===== src/rtl/setpoint_stream_rx.sv =====
// setpoint_stream_rx: double-buffered setpoint frame receiver.
// Optional frame-timeout watchdog: define SETPOINT_RX_WATCHDOG_EN.
module setpoint_stream_rx #(
  parameter  int RESULT_COUNT    = 32,
  parameter  int WATCHDOG_CYCLES = 100000,
  localparam int AW              = $clog2(RESULT_COUNT)
) (
  input  logic          clk,
  input  logic          rst_n,
  input  logic          SETPOINT_TVALID,
  input  logic          SETPOINT_TLAST,
  input  logic [31:0]   SETPOINT_TDATA,
  input  logic [AW-1:0] readAddress,
  output logic [31:0]   readData,
  input  logic          statusClearStrobe,
  output logic          frameToggle,
  output logic [15:0]   frameCount,
  output logic [31:0]   status
);

  typedef enum logic {
    ST_RECEIVE,
    ST_DISCARD
  } state_t;

  localparam bit ADDR_FULL = (RESULT_COUNT == (1 << AW));

  state_t        r_state;
  logic [AW-1:0] r_idx;
  logic          r_active;
  logic          r_toggle;
  logic          r_valid;
  logic          r_missing;
  logic          r_unexp;
  logic [15:0]   r_count;
  logic [31:0]   r_rd;
  logic [31:0]   r_bank0 [RESULT_COUNT];
  logic [31:0]   r_bank1 [RESULT_COUNT];

  logic          w_rx;
  logic          w_last_idx;
  logic          w_commit;
  logic          w_unexp;
  logic          w_miss;
  logic          w_addr_ok;
  logic          w_stale;
  logic [31:0]   w_rd_word;

  assign w_rx       = SETPOINT_TVALID && (r_state == ST_RECEIVE);
  assign w_last_idx = (r_idx == AW'(RESULT_COUNT - 1));
  assign w_commit   = w_rx && SETPOINT_TLAST && w_last_idx;
  assign w_unexp    = w_rx && SETPOINT_TLAST && !w_last_idx;
  assign w_miss     = w_rx && !SETPOINT_TLAST && w_last_idx;

  assign w_addr_ok = ADDR_FULL ||
    ({{(32-AW){1'b0}}, readAddress} < 32'(RESULT_COUNT));

  assign w_rd_word = r_active ? r_bank1[readAddress]
                              : r_bank0[readAddress];

  // Beats land in the bank that is not being read back.
  always_ff @(posedge clk) begin
    if (w_rx) begin
      if (r_active) r_bank0[r_idx] <= SETPOINT_TDATA;
      else          r_bank1[r_idx] <= SETPOINT_TDATA;
    end
  end

  // Frame FSM: beat index, bank flip, frame counters, sticky flags.
  always_ff @(posedge clk or negedge rst_n) begin
    if (!rst_n) begin
      r_state   <= ST_RECEIVE;
      r_idx     <= '0;
      r_active  <= 1'b0;
      r_toggle  <= 1'b0;
      r_valid   <= 1'b0;
      r_missing <= 1'b0;
      r_unexp   <= 1'b0;
      r_count   <= '0;
    end else begin
      if (SETPOINT_TVALID) begin
        unique case (r_state)
          ST_RECEIVE: begin
            if (SETPOINT_TLAST) begin
              r_idx <= '0;
              if (w_last_idx) begin
                r_active <= ~r_active;
                r_toggle <= ~r_toggle;
                r_count  <= r_count + 16'd1;
                r_valid  <= 1'b1;
              end
            end else if (w_last_idx) begin
              r_idx   <= '0;
              r_state <= ST_DISCARD;
            end else begin
              r_idx <= r_idx + AW'(1);
            end
          end
          ST_DISCARD: begin
            if (SETPOINT_TLAST) begin
              r_idx   <= '0;
              r_state <= ST_RECEIVE;
            end
          end
          default: r_state <= ST_RECEIVE;
        endcase
      end
      if (w_unexp)                r_unexp <= 1'b1;
      else if (statusClearStrobe) r_unexp <= 1'b0;
      if (w_miss)                 r_missing <= 1'b1;
      else if (statusClearStrobe) r_missing <= 1'b0;
    end
  end

  // Registered readback from the active bank, masked until a frame lands.
  always_ff @(posedge clk or negedge rst_n) begin
    if (!rst_n) r_rd <= '0;
    else        r_rd <= (r_valid && w_addr_ok) ? w_rd_word : '0;
  end

`ifdef SETPOINT_RX_WATCHDOG_EN
  localparam int WW = $clog2(WATCHDOG_CYCLES + 1);

  logic [WW-1:0] r_wd;

  // Cycles since the last commit, saturating at the timeout.
  always_ff @(posedge clk or negedge rst_n) begin
    if (!rst_n)                             r_wd <= '0;
    else if (w_commit)                      r_wd <= '0;
    else if (r_wd != WW'(WATCHDOG_CYCLES)) r_wd <= r_wd + WW'(1);
  end

  assign w_stale = (r_wd == WW'(WATCHDOG_CYCLES));
`else
  assign w_stale = 1'b0;
`endif

  assign readData    = r_rd;
  assign frameToggle = r_toggle;
  assign frameCount  = r_count;
  assign status      = {28'b0, w_stale, r_valid, r_missing, r_unexp};

endmodule


===== config.mk =====
export PLATFORM = asap7
export DESIGN_NAME = setpoint_stream_rx
export DESIGN_NICKNAME = d
export VERILOG_FILES = /design/src/rtl/setpoint_stream_rx.sv
export SDC_FILE = /design/constraint.sdc
export NUM_CORES = 2
export LEC_CHECK = 0
export CORE_ASPECT_RATIO = 0.6
export CORE_MARGIN = 0.75
export CORE_UTILIZATION = 45
export CORNER = TC
export CTS_CLUSTER_SIZE = 28
export DETAILED_ROUTE_END_ITERATION = 8
export DONT_BUFFER_PORTS = 1
export GPL_TIMING_DRIVEN = 0
export PLACE_DENSITY_LB_ADDON = 0.05
export SYNTH_ARGS = -nofsm -noshare
export SYNTH_HDL_FRONTEND = slang
export SYNTH_SLANG_ARGS = --single-unit

===== constraint.sdc =====
# times in ps, capacitances in fF
create_clock -name clk -period 990 [get_ports clk]
set_input_delay 99 -clock clk [delete_from_list [all_inputs] [get_ports clk]]
set_output_delay 99 -clock clk [all_outputs]
set_load 1 [all_outputs]

===== asap7_excerpts/config.mk =====
# From asap7/config.mk (excerpt)
# A value set with ?= is a default, which the design's own settings replace.
export DONT_USE_CELLS          = *x1p*_ASAP7* *xp*_ASAP7*
export DONT_USE_CELLS          += SDF* ICG*
export IO_PLACER_H             ?= M4
export IO_PLACER_V             ?= M5
export MIN_ROUTING_LAYER       ?= M2
export MIN_CLK_ROUTING_LAYER   ?= M4
export MAX_ROUTING_LAYER       ?= M7

===== asap7_excerpts/tech.lef =====
# From asap7/lef/asap7_tech_1x_201209.lef (excerpt)
LAYER M1
  TYPE ROUTING ;
  DIRECTION VERTICAL ;
  PITCH 0.036 ;
  WIDTH 0.018 ;
END M1
LAYER M2
  TYPE ROUTING ;
  DIRECTION HORIZONTAL ;
  WIDTH 0.018 ;
  PITCH 0.045 0.036 ;
END M2
LAYER M3
  TYPE ROUTING ;
  DIRECTION VERTICAL ;
  PITCH 0.036 ;
  WIDTH 0.018 ;
END M3
LAYER M4
  TYPE ROUTING ;
  DIRECTION HORIZONTAL ;
  PITCH 0.048 ;
  WIDTH 0.024 ;
END M4
LAYER M5
  TYPE ROUTING ;
  DIRECTION VERTICAL ;
  PITCH 0.048 ;
  WIDTH 0.024 ;
END M5
LAYER M6
  TYPE ROUTING ;
  DIRECTION HORIZONTAL ;
  PITCH 0.064 ;
  WIDTH 0.032 ;
END M6
LAYER M7
  TYPE ROUTING ;
  DIRECTION VERTICAL ;
  PITCH 0.064 ;
  WIDTH 0.032 ;
  TYPE ROUTING ;
  DIRECTION VERTICAL ;
END M7
# From asap7/lef/asap7sc7p5t_28_R_1x_220121a.lef (excerpt)
SITE asap7sc7p5t
  CLASS CORE ;
  SIZE 0.054 BY 0.270 ;
END asap7sc7p5t

===== asap7_excerpts/setRC.tcl =====
# From asap7/setRC.tcl (excerpt)
# Resistance in kohm and capacitance in fF, per um of wire. Final timing uses extracted values instead.
set_layer_rc -layer M2 -resistance 4.62311E-02 -capacitance 1.84542E-01
set_layer_rc -layer M3 -resistance 3.63251E-02 -capacitance 1.53955E-01
set_layer_rc -layer M4 -resistance 2.03083E-02 -capacitance 1.89434E-01
set_layer_rc -layer M5 -resistance 1.93005E-02 -capacitance 1.71593E-01
set_layer_rc -layer M6 -resistance 1.18619E-02 -capacitance 1.76146E-01
set_layer_rc -layer M7 -resistance 1.25311E-02 -capacitance 1.47030E-01
set_wire_rc -signal -resistance 3.23151E-02 -capacitance 1.73323E-01
set_wire_rc -clock -resistance 5.13971E-02 -capacitance 1.44549E-01

===== asap7_excerpts/cells.lib =====
/* Parts of the Liberty data used for synthesis and timing (excerpt, values as in the source). It
   holds, for a selection of cell families, the type with the most instances after synthesis. Some
   cells of the worst setup path after layout are included. Delay tables are given for some arcs of
   that path. Units and nominal conditions, the same in each file, are given once. Other cells,
   attributes and tables are omitted. */
/* asap7/lib/NLDM/asap7sc7p5t_AO_RVT_TT_nldm_211120.lib.gz */
library (asap7sc7p5t_AO_RVT_TT_nldm_211120) {
  delay_model : table_lookup;
  capacitive_load_unit (1,ff);
  leakage_power_unit : "1pW";
  time_unit : "1ps";
  voltage_unit : "1V";
  nom_temperature : 25;
  nom_voltage : 0.7;
  operating_conditions (PVT_0P7V_25C) {
    process : 1;
    temperature : 25;
    voltage : 0.7;
  }
  cell (AO21x1_ASAP7_75t_R) {
    area : 0.08748;
    leakage_power () {
      value : 121.333;
    }
    pin (Y) {
      direction : output;
      function : "(A1 * A2) + (B)";
      max_capacitance : 46.08;
    }
    pin (A1) {
      direction : input;
      capacitance : 0.556025;
    }
    pin (A2) {
      direction : input;
      capacitance : 0.57002;
    }
    pin (B) {
      direction : input;
      capacitance : 0.570737;
    }
  }
}
/* asap7/lib/NLDM/asap7sc7p5t_INVBUF_RVT_TT_nldm_220122.lib.gz */
library (asap7sc7p5t_INVBUF_RVT_TT_nldm_211120) {
  cell (BUFx2_ASAP7_75t_R) {
    area : 0.0729;
    leakage_power () {
      value : 136.426;
    }
    pin (Y) {
      direction : output;
      function : "A";
      max_capacitance : 92.16;
    }
    pin (A) {
      direction : input;
      capacitance : 0.534279;
    }
  }
}
/* asap7/lib/NLDM/asap7sc7p5t_OA_RVT_TT_nldm_211120.lib.gz */
library (asap7sc7p5t_OA_RVT_TT_nldm_211120) {
  lu_table_template (delay_template_7x7_x1) {
    variable_1 : input_net_transition;
    variable_2 : total_output_net_capacitance;
  }
  cell (OA211x2_ASAP7_75t_R) {
    area : 0.11664;
    pin (Y) {
      direction : output;
      function : "(A1 * B * C) + (A2 * B * C)";
      max_capacitance : 92.16;
      timing () {
        related_pin : "A2";
        timing_sense : positive_unate;
        timing_type : combinational;
        cell_rise (delay_template_7x7_x1) {
          index_1 ("5, 10, 20, 40, 80, 160, 320");
          index_2 ("1.44, 2.88, 5.76, 11.52, 23.04, 46.08, 92.16");
          values ( \
            "25.6202, 29.7488, 36.6536, 48.8495, 71.9812, 117.597, 208.579", \
            "26.9436, 31.0814, 37.9788, 50.1807, 73.312, 118.939, 209.918", \
            "29.9906, 34.1595, 41.0495, 53.2659, 76.3967, 122.02, 213", \
            "35.6082, 39.7212, 46.6285, 58.8418, 81.9002, 127.527, 218.516", \
            "43.3734, 47.622, 54.6366, 67.0652, 90.2958, 135.911, 226.918", \
            "53.8112, 58.2052, 65.3006, 77.6609, 101.165, 146.851, 237.911", \
            "66.3498, 71.3217, 78.7288, 91.3359, 114.407, 160.049, 251.19" \
          );
        }
      }
    }
    pin (A1) {
      direction : input;
      capacitance : 0.488092;
    }
    pin (A2) {
      direction : input;
      capacitance : 0.516908;
    }
    pin (B) {
      direction : input;
      capacitance : 0.393812;
    }
    pin (C) {
      direction : input;
      capacitance : 0.404454;
    }
  }
}
/* asap7/lib/NLDM/asap7sc7p5t_SEQ_RVT_TT_nldm_220123.lib */
library (asap7sc7p5t_SEQ_RVT_TT_nldm_220123) {
  cell (DFFHQNx1_ASAP7_75t_R) {
    area : 0.2916;
    leakage_power () {
      value : 229.737;
    }
    pin (QN) {
      direction : output;
      function : "IQN";
      max_capacitance : 46.08;
    }
    pin (CLK) {
      direction : input;
      capacitance : 0.474736;
    }
    pin (D) {
      direction : input;
      capacitance : 0.558822;
    }
    ff (IQN,IQNN) {
      clocked_on : "CLK";
      next_state : "!D";
    }
  }
}
/* asap7/lib/NLDM/asap7sc7p5t_SIMPLE_RVT_TT_nldm_211120.lib.gz */
library (asap7sc7p5t_SIMPLE_RVT_TT_nldm_211120) {
  lu_table_template (delay_template_7x7_x1) {
    variable_1 : input_net_transition;
    variable_2 : total_output_net_capacitance;
  }
  cell (AND3x1_ASAP7_75t_R) {
    area : 0.08748;
    pin (Y) {
      direction : output;
      function : "(A * B * C)";
      max_capacitance : 46.08;
      timing () {
        related_pin : "B";
        timing_sense : positive_unate;
        timing_type : combinational;
        cell_rise (delay_template_7x7_x1) {
          index_1 ("5, 10, 20, 40, 80, 160, 320");
          index_2 ("0.72, 1.44, 2.88, 5.76, 11.52, 23.04, 46.08");
          values ( \
            "22.9573, 26.7061, 33.1734, 44.982, 67.8443, 113.285, 204.001", \
            "24.1001, 27.8392, 34.2918, 46.1185, 68.9829, 114.424, 205.138", \
            "26.3619, 30.0796, 36.5231, 48.3377, 71.2109, 116.645, 207.375", \
            "30.2558, 34.1009, 40.6426, 52.5282, 75.4107, 120.863, 211.598", \
            "36.0929, 39.9638, 46.6283, 58.6928, 81.8073, 127.282, 218.033", \
            "44.0733, 48.1499, 54.9234, 67.0659, 90.2441, 136.11, 226.82", \
            "55.2132, 59.7234, 66.812, 79.244, 102.313, 148.075, 239.221" \
          );
        }
      }
    }
    pin (A) {
      direction : input;
      capacitance : 0.589755;
    }
    pin (B) {
      direction : input;
      capacitance : 0.553015;
    }
    pin (C) {
      direction : input;
      capacitance : 0.55229;
    }
  }
  cell (NOR2x1_ASAP7_75t_R) {
    area : 0.08748;
    leakage_power () {
      value : 82.0628;
    }
    pin (Y) {
      direction : output;
      function : "(!A * !B)";
      max_capacitance : 46.08;
    }
    pin (A) {
      direction : input;
      capacitance : 1.00136;
    }
    pin (B) {
      direction : input;
      capacitance : 1.01718;
    }
  }
}

Word-level counts from Yosys, hierarchy flattened. Memory sizes are Yosys's and may differ from the RTL's. Cells that the tools add are included.

$add $sub $neg: 2. Equality and inequality tests: 2. Multiplexer cells: 19. Bitwise gates (word level): 3. Reductions and logical operators: 11.

Operators with widths (number): 32-bit 2-to-1 mux (2); 16-bit by 1-bit adder with 16-bit output, second input constant (1); 5-bit 2-to-1 mux (3); 1-bit 2-to-1 mux (12); 5-bit case mux with 2 select lines (1); 5-bit by 1-bit adder with 5-bit output, second input constant (1); 5-bit equality test, second input constant (1); 1-bit logical AND (5); 4-bit AND reduction (1); 2-bit nonzero test (2); 1-bit NOT (3); 1-bit zero test (2); 2-bit inequality test, second input constant (1); 1-bit case mux with 2 select lines (1); 2-bit AND reduction (1).

Flip-flop bits (word level): 59. Bits in writable memories: 2048. Input bits: 42. Output and inout bits: 81. Word-level logic and storage cells: 48. Memories kept: 2.

Memories: r_bank0 (words 32, width 32, read ports 1, clocked after Yosys merged registers in 0, wr ports 1, line 37) `logic [31:0] r_bank0 [RESULT_COUNT];`; r_bank1 (words 32, width 32, read ports 1, clocked after Yosys merged registers in 0, wr ports 1, line 38) `logic [31:0] r_bank1 [RESULT_COUNT];`.

Longest topological paths before layout.
Depth in word-level cells: 5. Depth in mapped cells: 11. Mapped depth without buffers: 7.

Worst setup path after synthesis. OpenSTA, ideal clock, no wires.

Path type: input-to-reg. Start: input readAddress[1]. End: register r_rd[10] (netlist: readData[10]). Library setup time: 22.4 ps. Data arrival time: 376.0 ps. Data required time: 967.6 ps. Slack: 591.6 ps. Cell stages on the path: 9. Path buffers: 5. Cell sequence: BUFx2 -> BUFx2 -> BUFx2 -> BUFx2 -> BUFx2 -> OA211x2 -> OAI21x1 -> AO33x2 -> AND4x1.

Longest elaborated chain between the ends: 3. Elaborated cells on any way between the ends: 4. Those cells by class: mux: 2; memory: 2.

RTL lines: start, declared (line 13) `input logic [AW-1:0] readAddress,`; memory 32 x 32 bit, on equally long branches; 32-bit 2-to-1 mux * (line 58) `assign w_rd_word = r_active ? r_bank1[readAddress]`; 32-bit 2-to-1 mux * (line 118) `else r_rd <= (r_valid && w_addr_ok) ? w_rd_word : '0;`; end signal, assigned (line 118); end, declared (line 36) `logic [31:0] r_rd;`.

Mark *: on every way between the ends. The rest lies on a longest branch, timed or not. A chain may end at the register's enable or synchronous reset.

Final worst setup path.
Start: input readAddress[0]. End: register r_rd[22] (netlist: readData[22]).

The elaborated chain is that of the path after synthesis.

Use of the excerpt's cells after synthesis.
Cells by type: AO21x1 (number 2414, area 211.177 um^2); NOR2x1 (number 2080, area 181.958 um^2); DFFHQNx1 (number 2048, area 597.197 um^2); BUFx2 (number 1109, area 80.846 um^2); OA211x2 (number 764, area 89.113 um^2); AND3x1 (number 60, area 5.249 um^2); types not in the excerpt (35) (number 2507, area 229.504 um^2); all cells (number 10982, area 1395.044 um^2).

Slew, load and delay along the final worst setup path. Loads are pin plus wire capacitance. Wire resistance can move a delay away from a plain table lookup.

Path type: input-to-reg. Input arrival: 99.0 ps.

Arcs: BUFx2 (pins A to Y, transitions rise to rise, input wire delay 0.0 ps, input transition 0.1 ps, load 14.55 fF, cell delay 34.0 ps, output arrival 133.0 ps); BUFx2 (pins A to Y, transitions rise to rise, input wire delay 15.3 ps, input transition 87.9 ps, load 15.54 fF, cell delay 63.2 ps, output arrival 211.5 ps); BUFx2 (pins A to Y, transitions rise to rise, input wire delay 2.7 ps, input transition 77.8 ps, load 21.06 fF, cell delay 70.5 ps, output arrival 284.8 ps); BUFx2 (pins A to Y, transitions rise to rise, input wire delay 10.1 ps, input transition 108.3 ps, load 36.04 fF, cell delay 98.0 ps, output arrival 392.9 ps); BUFx2 (pins A to Y, transitions rise to rise, input wire delay 29.7 ps, input transition 197.4 ps, load 29.71 fF, cell delay 97.8 ps, output arrival 520.4 ps); OA211x2 (pins A2 to Y, transitions rise to rise, input wire delay 18.1 ps, input transition 156.8 ps, load 0.79 fF, cell delay 51.4 ps, output arrival 589.9 ps); OR4x1 (pins C to Y, transitions rise to rise, input wire delay 0.1 ps, input transition 15.5 ps, load 2.42 fF, cell delay 24.9 ps, output arrival 614.8 ps); AND3x1 (pins B to Y, transitions rise to rise, input wire delay 0.6 ps, input transition 27.0 ps, load 6.53 fF, cell delay 51.7 ps, output arrival 667.1 ps); OA33x2 (pins B2 to Y, transitions rise to rise, input wire delay 3.0 ps, input transition 67.4 ps, load 3.50 fF, cell delay 46.7 ps, output arrival 716.8 ps).

Data arrival time: 718.1 ps. Data required time: 1073.2 ps. Slack: 355.1 ps.

==> results_dict.tcl <==
set metrics [dict create \
    drtAntennaViolNets 0 \
    drc_errors 0 \
    drv_cap 0 \
    first_pass_iters 8 \
    worst_setup_path_end_kind "flip-flop" \
    cp-startpoint "readAddress[0]" \
    ys_ff_latch 2107 \
    wl_per_cell_um 7.08 \
    static-leakage-power_nw 1350 \
    p_switching_w 0.00179 \
    viasPerCell 11.2 \
    cp-start-kind "primary input" \
    yosysSeqAreaShare_pct 44.4 \
    p_comb_share_pct 17.1 \
    grt_pass1_wl_mm 99.1 \
    grt_max_degree 36 \
    rows 159 \
    grt_pass1_vias 93100 \
    swShare_pct 27.7 \
    crit_type "primary input to flip-flop" \
    htree_levels 3 \
    syn_area_mm2 0.00140 \
    clock_latency_ps 126 \
    clock_sinks 2107 \
    worst_hold_startpoint "SETPOINT_TDATA[3]" \
    yosysUniqueCellTypes 41 \
    yosysTopAreaCellShare_pct 42.8 \
    path_clk_slew_ps 22 \
    slew_viol_final 0 \
    power_w 0.00646 \
    fmax_mhz 1570 \
    drive_gt1_share_pct 23.5 \
    routed_wirelength_mm 83.1 \
    synth_top_area_cell "DFFHQNx1" \
    cts_tree "built" \
    worst_hold_slack_ps 33.9 \
    stdcell_area_mm2 0.00147 \
    netlist_instances 11000 \
    portBuffers 0 \
    clockRootBuffer "BUFx16f" \
    overflow 0 \
    skew_ps 19.5 \
    setup_tns_ps 0 \
    die_y_um 44.6 \
    setup_viol 0 \
    r2r_cells 6 \
    core_area_mm2 0.00309 \
    yosys_warnings 1 \
    fin_crit_ps 635 \
    syn_area_per_cell_um2 0.127 \
    min_path_cells 2 \
    hold_path_class "primary input to flip-flop" \
    fill_cells 15600 \
    hpwl_mm 58.1 \
    finalHoldViolations 0 \
    clock_power_share_pct 35.4 \
    die-area_mm2 0.00327 \
    status "complete, no violations" \
    r2r_start "r_active" \
    seqPwrFrac_pct 47.5 \
    layout.nets 11200 \
    drtIter0Drc 4371 \
    cts_buffers 104 \
    antenna_cells 0 \
    pin_count 123 \
    die_w_um 73.4 \
    ys_top_cells_by_area "DFFHQNx1 (43%), AO21x1 (15%), NOR2x1 (13%)" \
    grtUsageTotal_pct 28.9 \
    dpl_cell_area_mm2 0.00141 \
    power.internal_w 0.00467 \
    cp.required_ps 1073 \
    yosysMostFrequentCell "AO21x1" \
    post-cts-setup-buffers 0 \
    areaGrowthSynthToFinish_pct 5.68 \
    synthTopCellsByCount "AO21x1 (2414), NOR2x1 (2080), DFFHQNx1 (2048)" \
    start_util_pct 45.2 \
    path_max_fanout 10 \
    grt_setup_unrepaired "false" \
    relSlewSlack_pct 21.5 \
    critical_path_arrival_ps 718 \
    clock_path_buffers 3 \
    worst_pin_slew_ps 251 \
    synth-main-ff-cell "DFFHQNx1" \
    finalCritPeriodShare_pct 64.1 \
    num_vias 132000 \
    cellPowerDensity_mw_per_mm2 4380 \
    gp_congestion 0.777 \
    vdd_drop_max_uv 2320 \
    async_reset_ff_share_pct 2.80 \
]
-- power by group through the flow --
stage | logic, W | registers (W) | clock network [W]
after CTS | 0.00104 | 0.00307 | 0.00223
final | 0.00111 | 0.00307 | 0.00229
after floorplan | 0.000739 | 0.00314 | 0
after global placement | 0.00103 | 0.00315 | 0
after detailed placement | 0.00103 | 0.00316 | 0
after global routing | 0.00109 | 0.00308 | 0.00230
-- state kept, by name (all words and copies together), names as in the netlist --
register	flops
r_idx	5
r_bank0	1024
r_unexp	1
r_valid	1
r_bank1	1024
readData	32
r_state	1
frameToggle	1
frameCount	16
r_active	1
r_missing	1
-- layer usage --
layer	GRT usage, %	routed length [µm]
M5	8.75	4470
M7	0	22
M2	56.5	23700
M6	1.64	1190
M3	45.7	30800
M4	33.6	23000
-- cell usage in the layout (no fill, tap or decap), types with 4 or more instances in the layout --
master	instances
AO21x1	2414
NOR2x1	2080
DFFHQNx1	2048
BUFx2	1129
OA211x2	764
NAND2x1	699
INVx1	674
AND2x2	258
OR2x2	175
OR3x1	133
BUFx24	114
AOI211x1	106
OR4x1	95
AND3x1	60
DFFASRHQNx1	59
TIEHIx1	59
OA21x2	47
OAI21x1	44
OA33x2	43
TIELOx1	29
OR5x1	27
AOI21x1	27
AO33x2	25
AO32x1	23
BUFx10	22
BUFx4f	20
AND4x1	16
XNOR2x2	13
INVx3	12
AO221x1	11
AO22x1	6
OAI22x1	4
-- cells by family after synthesis --
kind of cell / after synthesis / share of synthesized area, %
AOI/OAI and AO/OA: 3522 / 25.0
xor gates and xnor gates: 14 / 0.162
buffers and inverters: 1787 / 7.94
DFF: 2107 / 44.4
other: 2 / 0.00627
and+or+nand+nor: 3550 / 22.5
-- through the flow --
step	cells	setup WS (ps)	utilization, %
after floorplan	11100	592	-
after global placement	11500	295	45.8
after detailed placement	11500	294	45.8
after CTS	11800	434	47.8
after global routing	11800	404	47.8
final	11800	355	47.8
-- worst paths after layout --
kind	to	slack, ps
min in group asynchronous	readData[25]	36
max	readData[22]	355
max in group asynchronous	readData[31]	870
min	r_bank0[1][3]	34
max reg2reg	readData[12]	531
min reg2reg	frameCount[10]	67
-- area by class of cell --
type	count	area, µm²	share of cell area (%)
multi-input cells	7086	665	45.1
flip-flops and latches	2107	620	42.0
plain buffers	1113	81.3	5.51
clock buffers	171	58.1	3.94
inverters	674	29.5	2.00
well taps	479	14.0	0.947
tie cells	88	3.85	0.261
clock inverters	24	2.67	0.181
repair buffers	9	0.758	0.0514
-- critical path, stage by stage --
cell and delay (ps):
BUFx2 34, BUFx2 63, BUFx2 70, BUFx2 98, BUFx2 98, OA211x2 51, OR4x1 25, AND3x1 52
OA33x2 47
-- timing repair --
action / 4_1_cts / 5_1_grt
endpoints found under the hold margin: 61 / 0
hold buffers: 9 / 0
endpoints found under the setup margin: 0 / 0
(Power assumes the default switching activity.)
